==> config.mk <==
export PLATFORM = ihp-sg13g2
export DESIGN_NAME = wash_ctrl_seq
export DESIGN_NICKNAME = d
export VERILOG_FILES = /design/src/rtl/wash_pkg.sv /design/src/rtl/tick_gen.sv /design/src/rtl/wash_ctrl_seq.sv
export SDC_FILE = /design/constraint.sdc
export NUM_CORES = 1
export LEC_CHECK = 0
export BUFFER_PORTS_ARGS = -buffer_cell sg13g2_buf_2
export CORE_MARGIN = 17
export CORE_UTILIZATION = 40
export CTS_CLUSTER_SIZE = 5
export DETAILED_ROUTE_END_ITERATION = 8
export PLACE_DENSITY = 0.66
export SLEW_MARGIN = 20
export SYNTH_ARGS = -nofsm -noshare
export SYNTH_HDL_FRONTEND = slang
export SYNTH_SLANG_ARGS = --single-unit
==> constraint.sdc <==
create_clock -name clk -period 3.4 [get_ports clk]
set_clock_uncertainty 0.05 [all_clocks]
set_input_delay 0.17 -clock clk [delete_from_list [all_inputs] [get_ports clk]]
set_output_delay 0.17 -clock clk [all_outputs]
set_load 0.005 [all_outputs]
==> src/rtl/wash_pkg.sv <==
// Shared types for the washing-machine sequencer: FSM states, one-hot phase
// codes and the two-digit BCD countdown step.
package wash_pkg;

    typedef enum logic [2:0] {
        S_IDLE,
        S_WASH,
        S_DRAIN_A,
        S_RINSE,
        S_DRAIN_B,
        S_SPIN,
        S_DONE
    } state_e;

    localparam logic [2:0] ST_WASH  = 3'b100;
    localparam logic [2:0] ST_DRAIN = 3'b010;
    localparam logic [2:0] ST_RINSE = 3'b001;
    localparam logic [2:0] ST_NONE  = 3'b000;

    // Borrow from the tens digit when the units digit is already zero.
    function automatic logic [7:0] bcd_dec(input logic [7:0] v);
        logic [7:0] r;
        if (v[3:0] != 4'd0)
            r = {v[7:4], v[3:0] - 4'd1};
        else if (v[7:4] != 4'd0)
            r = {v[7:4] - 4'd1, 4'd9};
        else
            r = 8'h00;
        return r;
    endfunction

    function automatic logic [2:0] phase_status(input state_e s);
        logic [2:0] r;
        case (s)
            S_WASH:    r = ST_WASH;
            S_DRAIN_A: r = ST_DRAIN;
            S_RINSE:   r = ST_RINSE;
            S_DRAIN_B: r = ST_DRAIN;
            default:   r = ST_NONE;
        endcase
        return r;
    endfunction

endpackage

==> src/rtl/tick_gen.sv <==
// Free-running prescaler producing a one-clock pulse every DIV clocks;
// clr restarts the count so the next pulse lands exactly DIV clocks later.
module tick_gen #(
    parameter int DIV = 4
) (
    input  logic clk,
    input  logic rst_n,
    input  logic clr,
    output logic tick
);

    localparam int CNT_W = (DIV > 1) ? $clog2(DIV) : 1;
    localparam logic [CNT_W-1:0] LAST = CNT_W'(DIV - 1);

    logic [CNT_W-1:0] cnt_q, cnt_d;

    assign tick = (cnt_q == LAST);

    always_comb begin
        cnt_d = cnt_q + CNT_W'(1);
        if (clr || tick)
            cnt_d = '0;
    end

    always_ff @(posedge clk or negedge rst_n) begin
        if (!rst_n)
            cnt_q <= '0;
        else
            cnt_q <= cnt_d;
    end

endmodule

==> src/rtl/wash_ctrl_seq.sv <==
// Washing-machine program sequencer: wash/drain/rinse/drain rounds then spin,
// each phase counted down in BCD seconds, with pause, door interlock and warning blink.
module wash_ctrl_seq
    import wash_pkg::*;
#(
    parameter int         TICK_DIV  = 50_000_000,
    parameter int         CW        = 4,
    parameter logic [7:0] T_WASH    = 8'h60,
    parameter logic [7:0] T_DRAIN   = 8'h05,
    parameter logic [7:0] T_RINSE   = 8'h60,
    parameter logic [7:0] T_SPIN    = 8'h10,
    parameter int         BLINK_DIV = 1
) (
    input  logic          clk,
    input  logic          rst_n,
    input  logic          start,
    input  logic          pause,
    input  logic          door_open,
    input  logic [CW-1:0] cyindex,
    output logic [2:0]    status,
    output logic          spin,
    output logic [7:0]    time_bcd,
    output logic [CW-1:0] rounds_left,
    output logic          busy,
    output logic          done,
    output logic          warning
);

    localparam int BW = (BLINK_DIV > 1) ? $clog2(BLINK_DIV) : 1;
    localparam logic [BW-1:0] BLAST = BW'(BLINK_DIV - 1);
    localparam logic [CW-1:0] ONE   = CW'(1);

    state_e        state_q, state_d;
    logic [7:0]    time_q, time_d;
    logic [CW-1:0] rounds_q, rounds_d;
    logic          start_q;
    logic          zero_req_q, zero_req_d;
    logic          warn_q, warn_d;
    logic [BW-1:0] blink_q, blink_d;

    logic tick, start_rise, idle_like, launch, run, warn_cond;

    assign start_rise = start & ~start_q;
    assign idle_like  = (state_q == S_IDLE) || (state_q == S_DONE);
    assign launch     = idle_like && start_rise && (cyindex != '0) && !door_open;
    assign run        = tick && !idle_like && !pause && !door_open;
    assign warn_cond  = zero_req_q || (!idle_like && door_open);

    tick_gen #(.DIV(TICK_DIV)) u_tick (
        .clk   (clk),
        .rst_n (rst_n),
        .clr   (launch),
        .tick  (tick)
    );

    always_comb begin
        state_d  = state_q;
        time_d   = time_q;
        rounds_d = rounds_q;
        if (launch) begin
            state_d  = S_WASH;
            time_d   = T_WASH;
            rounds_d = cyindex;
        end else if (run) begin
            if (time_q != 8'h00) begin
                time_d = bcd_dec(time_q);
            end else begin
                case (state_q)
                    S_WASH:    begin state_d = S_DRAIN_A; time_d = T_DRAIN; end
                    S_DRAIN_A: begin state_d = S_RINSE;   time_d = T_RINSE; end
                    S_RINSE:   begin state_d = S_DRAIN_B; time_d = T_DRAIN; end
                    S_DRAIN_B: begin
                        if (rounds_q > ONE) begin
                            state_d = S_WASH;
                            time_d  = T_WASH;
                        end else begin
                            state_d = S_SPIN;
                            time_d  = T_SPIN;
                        end
                        if (rounds_q != '0)
                            rounds_d = rounds_q - ONE;
                    end
                    S_SPIN:    begin state_d = S_DONE;    time_d = 8'h00; end
                    default:   ;
                endcase
            end
        end
    end

    // A zero-round request keeps warning alive only while start is held high.
    always_comb begin
        zero_req_d = zero_req_q;
        if (!start)
            zero_req_d = 1'b0;
        else if (idle_like && start_rise && (cyindex == '0))
            zero_req_d = 1'b1;

        warn_d  = warn_q;
        blink_d = blink_q;
        if (!warn_cond) begin
            warn_d  = 1'b0;
            blink_d = '0;
        end else if (tick) begin
            if (blink_q == BLAST) begin
                blink_d = '0;
                warn_d  = ~warn_q;
            end else begin
                blink_d = blink_q + BW'(1);
            end
        end
    end

    always_ff @(posedge clk or negedge rst_n) begin
        if (!rst_n) begin
            state_q    <= S_IDLE;
            time_q     <= 8'h00;
            rounds_q   <= '0;
            start_q    <= 1'b0;
            zero_req_q <= 1'b0;
            warn_q     <= 1'b0;
            blink_q    <= '0;
        end else begin
            state_q    <= state_d;
            time_q     <= time_d;
            rounds_q   <= rounds_d;
            start_q    <= start;
            zero_req_q <= zero_req_d;
            warn_q     <= warn_d;
            blink_q    <= blink_d;
        end
    end

    assign status      = (door_open && !idle_like) ? ST_NONE : phase_status(state_q);
    assign spin        = (state_q == S_SPIN) && !door_open;
    assign time_bcd    = time_q;
    assign rounds_left = rounds_q;
    assign busy        = !idle_like;
    assign done        = (state_q == S_DONE);
    assign warning     = warn_q;

endmodule
==> impl_metrics.tcl, run 1 <==
set metrics [dict create \
    critPathMaxStageDelay_ns 0.40 \
    cp_data_required_time_ns 3.46 \
    cts_root_buffer "buf_4" \
    cts.path.max_buffers 2 \
    metal2_length_mm 4.23 \
    synth-compound-area-share 0.0754 \
    drc_errors 0 \
    pre_cts_ws_ns 1.35 \
    die_w_um 141 \
    worst-path-stages 7 \
    period_share 0.603 \
    arrival_ns 2.11 \
    overflow 0 \
    clockPowerShare 0.235 \
    grt_pass1_vias 2141 \
    ant_nets 0 \
    synth-xor-area-share 0.0853 \
    path_cells "nand4_1, nor3_2, nand3_1, nand2_2, buf_1, buf_1, nor2_1" \
    finalWorstSetupSlack_ns 1.35 \
    grt_max_degree 9 \
    n_tap_cell 0 \
    synthMuxAreaShare 0.0118 \
    ys_ff_latch 44 \
    final_cell_mix "44 x dfrbpq_1, 34 x nor2_1, 27 x buf_2" \
    intPower_mw 0.797 \
    cp_max_fo 8 \
    wl_per_cell_um 24.2 \
    wl_mm 8.03 \
    synthTopCellsByArea "dfrbpq_1 47%, xor2_1 5.7%, nor2_1 5.4%" \
    routed_via_density 6.43 \
    setup_viol 0 \
    start_util 0.422 \
    layout.nets 339 \
    grtUsageTotal 0.0572 \
    synth_area_mm2 0.00459 \
    cp-start-kind "flop" \
    synth_top_area_share 0.469 \
    vdd.ir_drop.worst_uv 1500 \
    drv_fanout 0 \
    die_h_um 141 \
    rsz0062_at_grt "false" \
    htreeDepth 3 \
    yosys_warnings 1 \
    synth_top_cell_by_area "dfrbpq_1" \
    hold_class "in2reg" \
    hold_viol 0 \
    synth_cells 286 \
    vias 2134 \
    cp-end-kind "flop" \
    dieArea_mm2 0.0199 \
    reg2reg_slack_ns 1.35 \
    slew_viol_final 0 \
    place_congestion 0.437 \
    setup_tns_ns 0 \
    hpwl_mm 6.08 \
    slowest_stage "nand4_1" \
    cp_common_cell "buf_1" \
    drt_first_pass_iters 4 \
    r2r-start "u_tick.cnt_q[0]$_DFF_PN0_" \
    dr_wl_metal4_um 210 \
    dp.cells 318 \
    seq_power_share 0.742 \
    cts_made_buffers 9 \
    portBuffers 27 \
    endpoint "u_tick.cnt_q[17]$_DFF_PN0_" \
    swShare 0.142 \
    antenna_cells 0 \
    slew_headroom 0.828 \
    fmax_mhz 488 \
    synth-simple-area-share 0.310 \
    ys_seq_area_frac 0.469 \
    total_power_mw 0.929 \
    p_sw_mw 0.132 \
    ios 28 \
    tightest_slew_ns 0.432 \
    grt_pass1_wl_mm 13.1 \
    final_cells 332 \
    synth_fp_nets 295 \
    ctsResizeCount 0 \
    critical-path-top-delay-family "simple AND/OR/NAND/NOR gates" \
    drive_gt1_frac 0.139 \
    synth_cell_types 31 \
    layout_commonest_cell "dfrbpq_1" \
    synth_area_per_cell_um2 16.1 \
    status "finished clean" \
    cts_tree "done" \
    area_growth_pct 8.49 \
    combinationalPowerShare 0.023 \
    cts_sinks 44 \
    r2r_end "u_tick.cnt_q[17]$_DFF_PN0_" \
    coreArea_mm2 0.0109 \
    synth_comb_area_leader "simple AND/OR/NAND/NOR gates" \
    num_rows 27 \
    drv_cap 0 \
    worstSetupStartpoint "u_tick.cnt_q[0]$_DFF_PN0_" \
    clk_latency_ns 0.23 \
    clk_pin_slew_ns 0.04 \
    p_leak_nw 385 \
    power.density_mw_per_mm2 186 \
    fin_crit_ns 2.05 \
    cp_num_buf_inv 2 \
    antenna_found_initial 0 \
    wl_metal3_mm 3.59 \
    criticalPathCategory "reg2reg" \
    first_iter_violations 161 \
    r2r.worst_path.cells 7 \
    nFillCells 669 \
]
-- kinds of logic after synthesis --
logic type | Yosys count
multiplexers | 3
AND/OR/NAND/NOR | 149
AO/OA/AOI/OAI | 38
flip-flops | 44
buffers and inverters | 25
XOR/XNOR | 27
-- synthesized netlist by cell type, drive strengths merged --
| library cell | instances |
|---|---|
| nand2b | 8 |
| nand4 | 10 |
| a22oi | 1 |
| and2 | 9 |
| nor4 | 13 |
| mux2 | 3 |
| or4 | 8 |
| a21oi | 21 |
| and4 | 1 |
| xnor2 | 9 |
| nor3 | 16 |
| nor2 | 34 |
| o21ai | 16 |
| nand2 | 22 |
| xor2 | 18 |
| buf | 13 |
| or2 | 4 |
| inv | 12 |
| and3 | 3 |
| dfrbpq | 44 |
| nor2b | 2 |
| or3 | 1 |
| nand3 | 18 |
-- routing by layer --
layer | global-route usage | part of all wire
Metal5 | 0 | 0
Metal2 | 0.145 | 0.53
Metal3 | 0.0904 | 0.45
Metal4 | 0 | 0.026
-- flip-flops by register name (all words and copies together), names as in the netlist --
name / flops
u_tick.cnt_q: 26
rounds_left: 4
warning: 1
start_q: 1
state_q: 3
zero_req_q: 1
time_bcd: 8
-- power groups by stage --
stage	combinational, mW	clock (mW)	sequential [mW]
after floorplan	0.00733	0	0.698
after global placement	0.0206	0	0.698
after detailed placement	0.0210	0	0.698
after CTS	0.0217	0.226	0.689
after global routing	0.0236	0.246	0.688
final	0.0215	0.218	0.689
-- worst min-delay path by stage --
stage / cells past startpoint / to / from
after global routing: 3 / rounds_left[3]$_DFFE_PN0P_ / cyindex[3]
after detailed placement: 1 / start_q$_DFF_PN0_ / start
after CTS: 3 / rounds_left[3]$_DFFE_PN0P_ / cyindex[3]
after floorplan: 0 / start_q$_DFF_PN0_ / start
final: 3 / rounds_left[3]$_DFFE_PN0P_ / cyindex[3]
after global placement: 1 / start_q$_DFF_PN0_ / start
-- worst min-delay path, cell delays in order --
cell and delay [ns]:
buf_2 0.06, nand2_1 0.03, o21ai_1 0.04
-- cell type report --
class	instances	area, µm²	area share
clock buffer	9	131	0.0262
clock inverter	4	21.8	0.00437
inverter	12	67.1	0.0135
multi-input combinational	217	2220	0.445
sequential	44	2160	0.432
timing repair buffer	46	392	0.0786
-- through the flow --
| stage | cell area [µm²] | hold slack, ns | util |
|---|---|---|---|
| after floorplan | 4590 | 0.152 | - |
| after global placement | 4820 | 0.219 | 0.443 |
| after CTS | 4980 | 0.0426 | 0.458 |
| after detailed placement | 4820 | 0.220 | 0.443 |
| final | 4980 | 0.0534 | 0.458 |
| after global routing | 4980 | 0.0392 | 0.458 |
-- repair_timing --
action,CTS,global route
hold endpoints to repair,1,0
setup buffers,0,0
hold buffers,1,0
Power figures use the tool's default switching activity.
==> run 2, diff against run 1 <==
- ABC_AREA: unset -> 1
- clock period: 3.4 -> 2 ns (I/O delays scaled with it)
==> run 2 against run 1 <==
  * Maximum frequency increased by 16%
  * Critical endpoint is now u_tick.cnt_q[22]$_DFF_PN0_
  * Cell count grew 6.0%
  * Sequential power is 70% higher
  * Largest cell class is now flip-flops and latches
  * Largest power group unchanged
  * Critical path type unchanged
==> impl_metrics.tcl, run 2 <==
set metrics [dict create \
    status "finished clean" \
    criticalPathCategory "reg2reg" \
    ys_top_cells_by_count "56 x nor2_1, 44 x dfrbpq_1, 42 x inv_1" \
    synth_cells 297 \
    ys.flop_type "dfrbpq_1" \
    cp_data_required_time_ns 2.07 \
    hold_class "in2reg" \
    wl_metal3_mm 3.14 \
    num_rows 26 \
    vias 2043 \
    synth-xor-area-share 0.0137 \
    nFillCells 618 \
    regArea_mm2 0.00216 \
    cp_max_fo 4 \
    multi_input_area_mm2 0.00184 \
    setup_viol 0 \
    tightest_slew_ns 0.291 \
    fin_crit_ns 1.77 \
    cts.path.max_buffers 2 \
    grtUsageTotal 0.0554 \
    vdd.ir_drop.worst_uv 2390 \
    placed_area_mm2 0.00457 \
    drive_gt1_frac 0.136 \
    dr_wl_metal4_um 215 \
    cts_tree "done" \
    routed_via_density 5.80 \
    synth.most_common_cell "nor2_1" \
    cp_common_cell "nand4_1" \
    overflow 0 \
    largest_register_ff_count 26 \
    yosys_warnings 1 \
    dp.cells 336 \
    synthTopCellsByArea "dfrbpq_1 51%, nor2_1 9.6%, nand2_1 6.0%" \
    die_h_um 137 \
    die_w_um 137 \
    dieArea_mm2 0.0188 \
    place_congestion 0.521 \
    swShare 0.136 \
    ys_seq_area_frac 0.508 \
    cts_root_buffer "buf_4" \
    start_util 0.420 \
    n_tap_cell 0 \
    drv_cap 0 \
    synth_cell_types 26 \
    layout_commonest_cell "nor2_1" \
    critical-path-top-delay-family "simple AND/OR/NAND/NOR gates" \
    cts_made_buffers 9 \
    arrival_ns 1.84 \
    setup_tns_ns 0 \
    wl_per_cell_um 20.1 \
    synthMuxAreaShare 0 \
    fmax_mhz 566 \
    ctsResizeCount 0 \
    grt_pass1_vias 2108 \
    combinationalPowerShare 0.016 \
    synth_area_mm2 0.00424 \
    ant_nets 0 \
    critPathMaxStageDelay_ns 0.24 \
    clk_pin_slew_ns 0.05 \
    drt_first_pass_iters 4 \
    final_cells 352 \
    synth-simple-area-share 0.323 \
    slew_headroom 0.884 \
    htreeDepth 3 \
    path_cells "nand2_2, nor3_2, nand4_1, nor3_2, nand4_1, buf_1, inv_1, nand2_1, nor2_1, nand4_1, nor2b_1" \
    synth_fp_nets 306 \
    hpwl_mm 5.55 \
    antenna_cells 0 \
    wl_mm 7.09 \
    hold_viol 0 \
    area_growth_pct 12.1 \
    grt_max_degree 9 \
    fin_area_mm2 0.00476 \
    slowest_stage "nand4_1" \
    hold_ws_ns 0.0410 \
    metal2_length_mm 3.73 \
    first_iter_violations 138 \
    ys_ff_latch 44 \
    drc_errors 0 \
    clockPowerShare 0.236 \
    ios 28 \
    clk_latency_ns 0.23 \
    synth_area_per_cell_um2 14.3 \
    coreArea_mm2 0.0101 \
    synth-compound-area-share 0.0979 \
    grt_pass1_wl_mm 12.1 \
    cts_sinks 44 \
    rsz0062_at_grt "false" \
    drv_fanout 0 \
    cp_num_buf_inv 2 \
    period_share 0.884 \
    slew_viol_final 0 \
    p_sw_mw 0.212 \
    seq_power_share 0.748 \
    synth_top_cell_by_area "dfrbpq_1" \
    cp-start-kind "flop" \
    synth_top_area_share 0.508 \
    layout.nets 359 \
    portBuffers 27 \
    cp-end-kind "flop" \
    synth_comb_area_leader "simple AND/OR/NAND/NOR gates" \
    final_cell_mix "56 x nor2_1, 46 x inv_1, 44 x dfrbpq_1" \
    antenna_found_initial 0 \
    p_leak_nw 351 \
    intPower_mw 1.35 \
    power.density_mw_per_mm2 327 \
    top_register "u_tick.cnt_q" \
]
## run 2: cell count changes after synthesis, sizes merged, moves of 4 or more
cell / change
or2: -4
or4: -8
buf: -11
inv: +30
nor2: +24
xnor2: -6
nor2b: +10
nand2: +15
nand3: -10
nor4: -9
and2: -7
nor3: +11
xor2: -17
## run 2: what timing repair did
item                       CTS  global route
hold endpoints to repair     1             0
setup buffers                0             2
setup endpoints to repair    0             5
hold buffers                 1             0
## run 2: power by group through the flow
stage	Combinational, mW	Clock [mW]	Sequential, mW
finish	0.0254	0.367	1.17
global placement	0.0246	0	1.18
CTS	0.0261	0.381	1.17
floorplan	0.00248	0	1.18
detailed placement	0.0249	0	1.18
global route	0.0284	0.418	1.16
## run 2: final timing paths
kind | slack, ns | depth (start not counted) | end | start
setup reg to reg | 0.23 | 11 | u_tick.cnt_q[22]$_DFF_PN0_ | u_tick.cnt_q[0]$_DFF_PN0_
hold reg to reg | 0.23 | 1 | u_tick.cnt_q[0]$_DFF_PN0_ | u_tick.cnt_q[0]$_DFF_PN0_
max in group asynchronous | 1.29 | 3 | u_tick.cnt_q[11]$_DFF_PN0_ | rst_n
setup / recovery | 0.23 | 11 | u_tick.cnt_q[22]$_DFF_PN0_ | u_tick.cnt_q[0]$_DFF_PN0_
min in group asynchronous | 0.05 | 1 | time_bcd[2]$_DFFE_PN0P_ | rst_n
hold / removal | 0.04 | 3 | rounds_left[0]$_DFFE_PN0P_ | cyindex[0]
## run 2: cells by family (layout without fill, tap and decap cells)
| kind of cell | count (synthesis) | count (layout) |
|---|---|---|
| and+or+nand+nor | 161 | 161 |
| xor gates and xnor gates | 4 | 4 |
| buffers and inverters | 44 | 99 |
| AOI/OAI and AO/OA | 44 | 44 |
| DFF | 44 | 44 |
## run 2: cell type report
type / count / share of cell area
clock buffer: 9 / 0.0274
multi-input combinational: 209 / 0.387
inverter: 42 / 0.0480
clock inverter: 4 / 0.00457
sequential: 44 / 0.453
timing repair buffer: 44 / 0.0797
## run 2: worst min-delay path, stage by stage
cell	delay, ns
buf_2	0.06
a21oi_1	0.07
a21oi_1	0.06
## run 2: per-stage QoR
| stage | utilization | worst slack, ns | power, mW |
|---|---|---|---|
| floorplan | - | 0.400 | 1.18 |
| global placement | 0.453 | 0.236 | 1.21 |
| detailed placement | 0.453 | 0.184 | 1.21 |
| CTS | 0.470 | 0.162 | 1.57 |
| global route | 0.471 | 0.000400 | 1.61 |
| finish | 0.471 | 0.232 | 1.56 |
## run 2: metal layers
metal	track usage	part of all wire
Metal5	0	0
Metal3	0.0914	0.44
Metal2	0.135	0.53
Metal4	0	0.030
==> run 3, diff against run 2 <==
- CAP_MARGIN: unset -> 10
- CTS_BUF_LIST: unset -> sg13g2_buf_8
==> run 3 against run 2 <==
  * Highest routed layer unchanged
  * Non-clock buffer count is the same
  * Sequential power about the same
  * Cell count stayed put
  * Sequential cell count did not move
  * Critical path depth unchanged
==> impl_metrics.tcl, run 3 (synthesized netlist as in run 2, its figures left out) <==
set metrics [dict create \
    cp_max_fo 4 \
    layout.nets 359 \
    htreeDepth 3 \
    ant_nets 0 \
    cts_made_buffers 9 \
    clk_latency_ns 0.17 \
    vias 2058 \
    largest_register_ff_count 26 \
    grt_pass1_wl_mm 12.1 \
    layout_commonest_cell "nor2_1" \
    grt_max_degree 9 \
    cts_sinks 44 \
    first_iter_violations 164 \
    antenna_cells 0 \
    overflow 0 \
    cts_tree "done" \
    arrival_ns 1.77 \
    coreArea_mm2 0.0101 \
    portBuffers 27 \
    cp-end-kind "flop" \
    total_power_mw 1.76 \
    tightest_slew_ns 0.280 \
    wl_per_cell_um 20.2 \
    ios 28 \
    die_h_um 137 \
    drv_fanout 0 \
    criticalPathCategory "reg2reg" \
    hold_viol 0 \
    cp_data_required_time_ns 2.01 \
    routed_via_density 5.85 \
    dieArea_mm2 0.0188 \
    place_congestion 0.521 \
    grtUsageTotal 0.0557 \
    die_w_um 137 \
    area_growth_pct 14.1 \
    rsz0062_at_grt "true" \
    drt_first_pass_iters 4 \
    top_register "u_tick.cnt_q" \
    grt_pass1_vias 2116 \
    drc_errors 0 \
    power.density_mw_per_mm2 363 \
    num_rows 26 \
    period_share 0.879 \
    dr_wl_metal4_um 185 \
    cts_root_buffer "buf_8" \
    wl_metal3_mm 3.17 \
    antenna_found_initial 0 \
    start_util 0.420 \
    fmax_mhz 569 \
    metal2_length_mm 3.77 \
    setup_viol 0 \
    cts.path.max_buffers 2 \
    wl_mm 7.12 \
    hold_ws_ns 0.0991 \
    top_layer "Metal4" \
    p_leak_nw 351 \
    cp-start-kind "flop" \
    clk_pin_slew_ns 0.03 \
    status "finished clean" \
    fin_crit_ns 1.76 \
    slew_headroom 0.888 \
    hpwl_mm 5.55 \
    final_cell_mix "56 x nor2_1, 46 x inv_1, 44 x dfrbpq_1" \
    vdd.ir_drop.worst_uv 4910 \
    drv_cap 0 \
    n_tap_cell 0 \
    drive_gt1_frac 0.136 \
    slew_viol_final 0 \
    hold_class "in2reg" \
]
-- run 3: cell types whose count changed in the layout (fill, tap and decap cells not counted) --
| cell | before | now |
|---|---|---|
| buf_4 | 9 | 0 |
| buf_8 | 0 | 9 |
-- run 3: worst paths after layout --
check	from	slack, ns	endpoint	depth (start not counted)
setup / recovery	u_tick.cnt_q[0]$_DFF_PN0_	0.24	u_tick.cnt_q[22]$_DFF_PN0_	11
hold / removal	cyindex[0]	0.1	rounds_left[0]$_DFFE_PN0P_	3
setup reg to reg	u_tick.cnt_q[0]$_DFF_PN0_	0.24	u_tick.cnt_q[22]$_DFF_PN0_	11
hold reg to reg	u_tick.cnt_q[0]$_DFF_PN0_	0.23	u_tick.cnt_q[0]$_DFF_PN0_	1
max in group asynchronous	rst_n	1.22	u_tick.cnt_q[11]$_DFF_PN0_	3
min in group asynchronous	rst_n	0.11	time_bcd[2]$_DFFE_PN0P_	1
-- run 3: metal layers --
layer	GRT usage	vias to the layer above
Metal2	0.137	909
Metal1	-	1118
Metal5	0	-
Metal3	0.0912	31
Metal4	0.000245	0
-- run 3: stage by stage --
stage	cell area (µm²)	TNS [ns]	util	worst slack (ns)	cells
after floorplan	4240	0	-	0.400	297
after CTS	4820	0	0.478	0.168	350
final	4840	0	0.480	0.241	352
after detailed placement	4570	0	0.453	0.184	336
after global placement	4570	0	0.453	0.236	336
after global routing	4840	-0.00854	0.480	-0.00854	352
-- run 3: cell type report --
| class | count | area [µm²] |
|---|---|---|
| Clock buffer | 9 | 212 |
| Inverter | 42 | 229 |
| Sequential cell | 44 | 2160 |
| Clock inverter | 4 | 21.8 |
| Timing Repair Buffer | 44 | 379 |
| Multi-Input combinational cell | 209 | 1840 |
| Fill cell | 607 | 5250 |
-- run 3: critical path, cell delays in order (launching register included) --
cell and delay (ns):
dfrbpq_1 0.20, nand2_2 0.08, nor3_2 0.13, nand4_1 0.22, nor3_2 0.17, nand4_1 0.24
buf_1 0.14, inv_1 0.06, nand2_1 0.07, nor2_1 0.10, nand4_1 0.10, nor2b_1 0.09
-- run 3: repair_timing --
item,in CTS,in global routing
setup endpoints to repair,0,5
resized for setup,0,0
hold buffers,1,0
setup buffers,0,2
hold endpoints to repair,1,0
-- run 3: where the power goes --
part           internal (mW)  total [mW]  switching [mW]
registers               1.17        1.17        0.000180
clock network          0.336       0.562           0.226
logic                0.00902      0.0255          0.0165
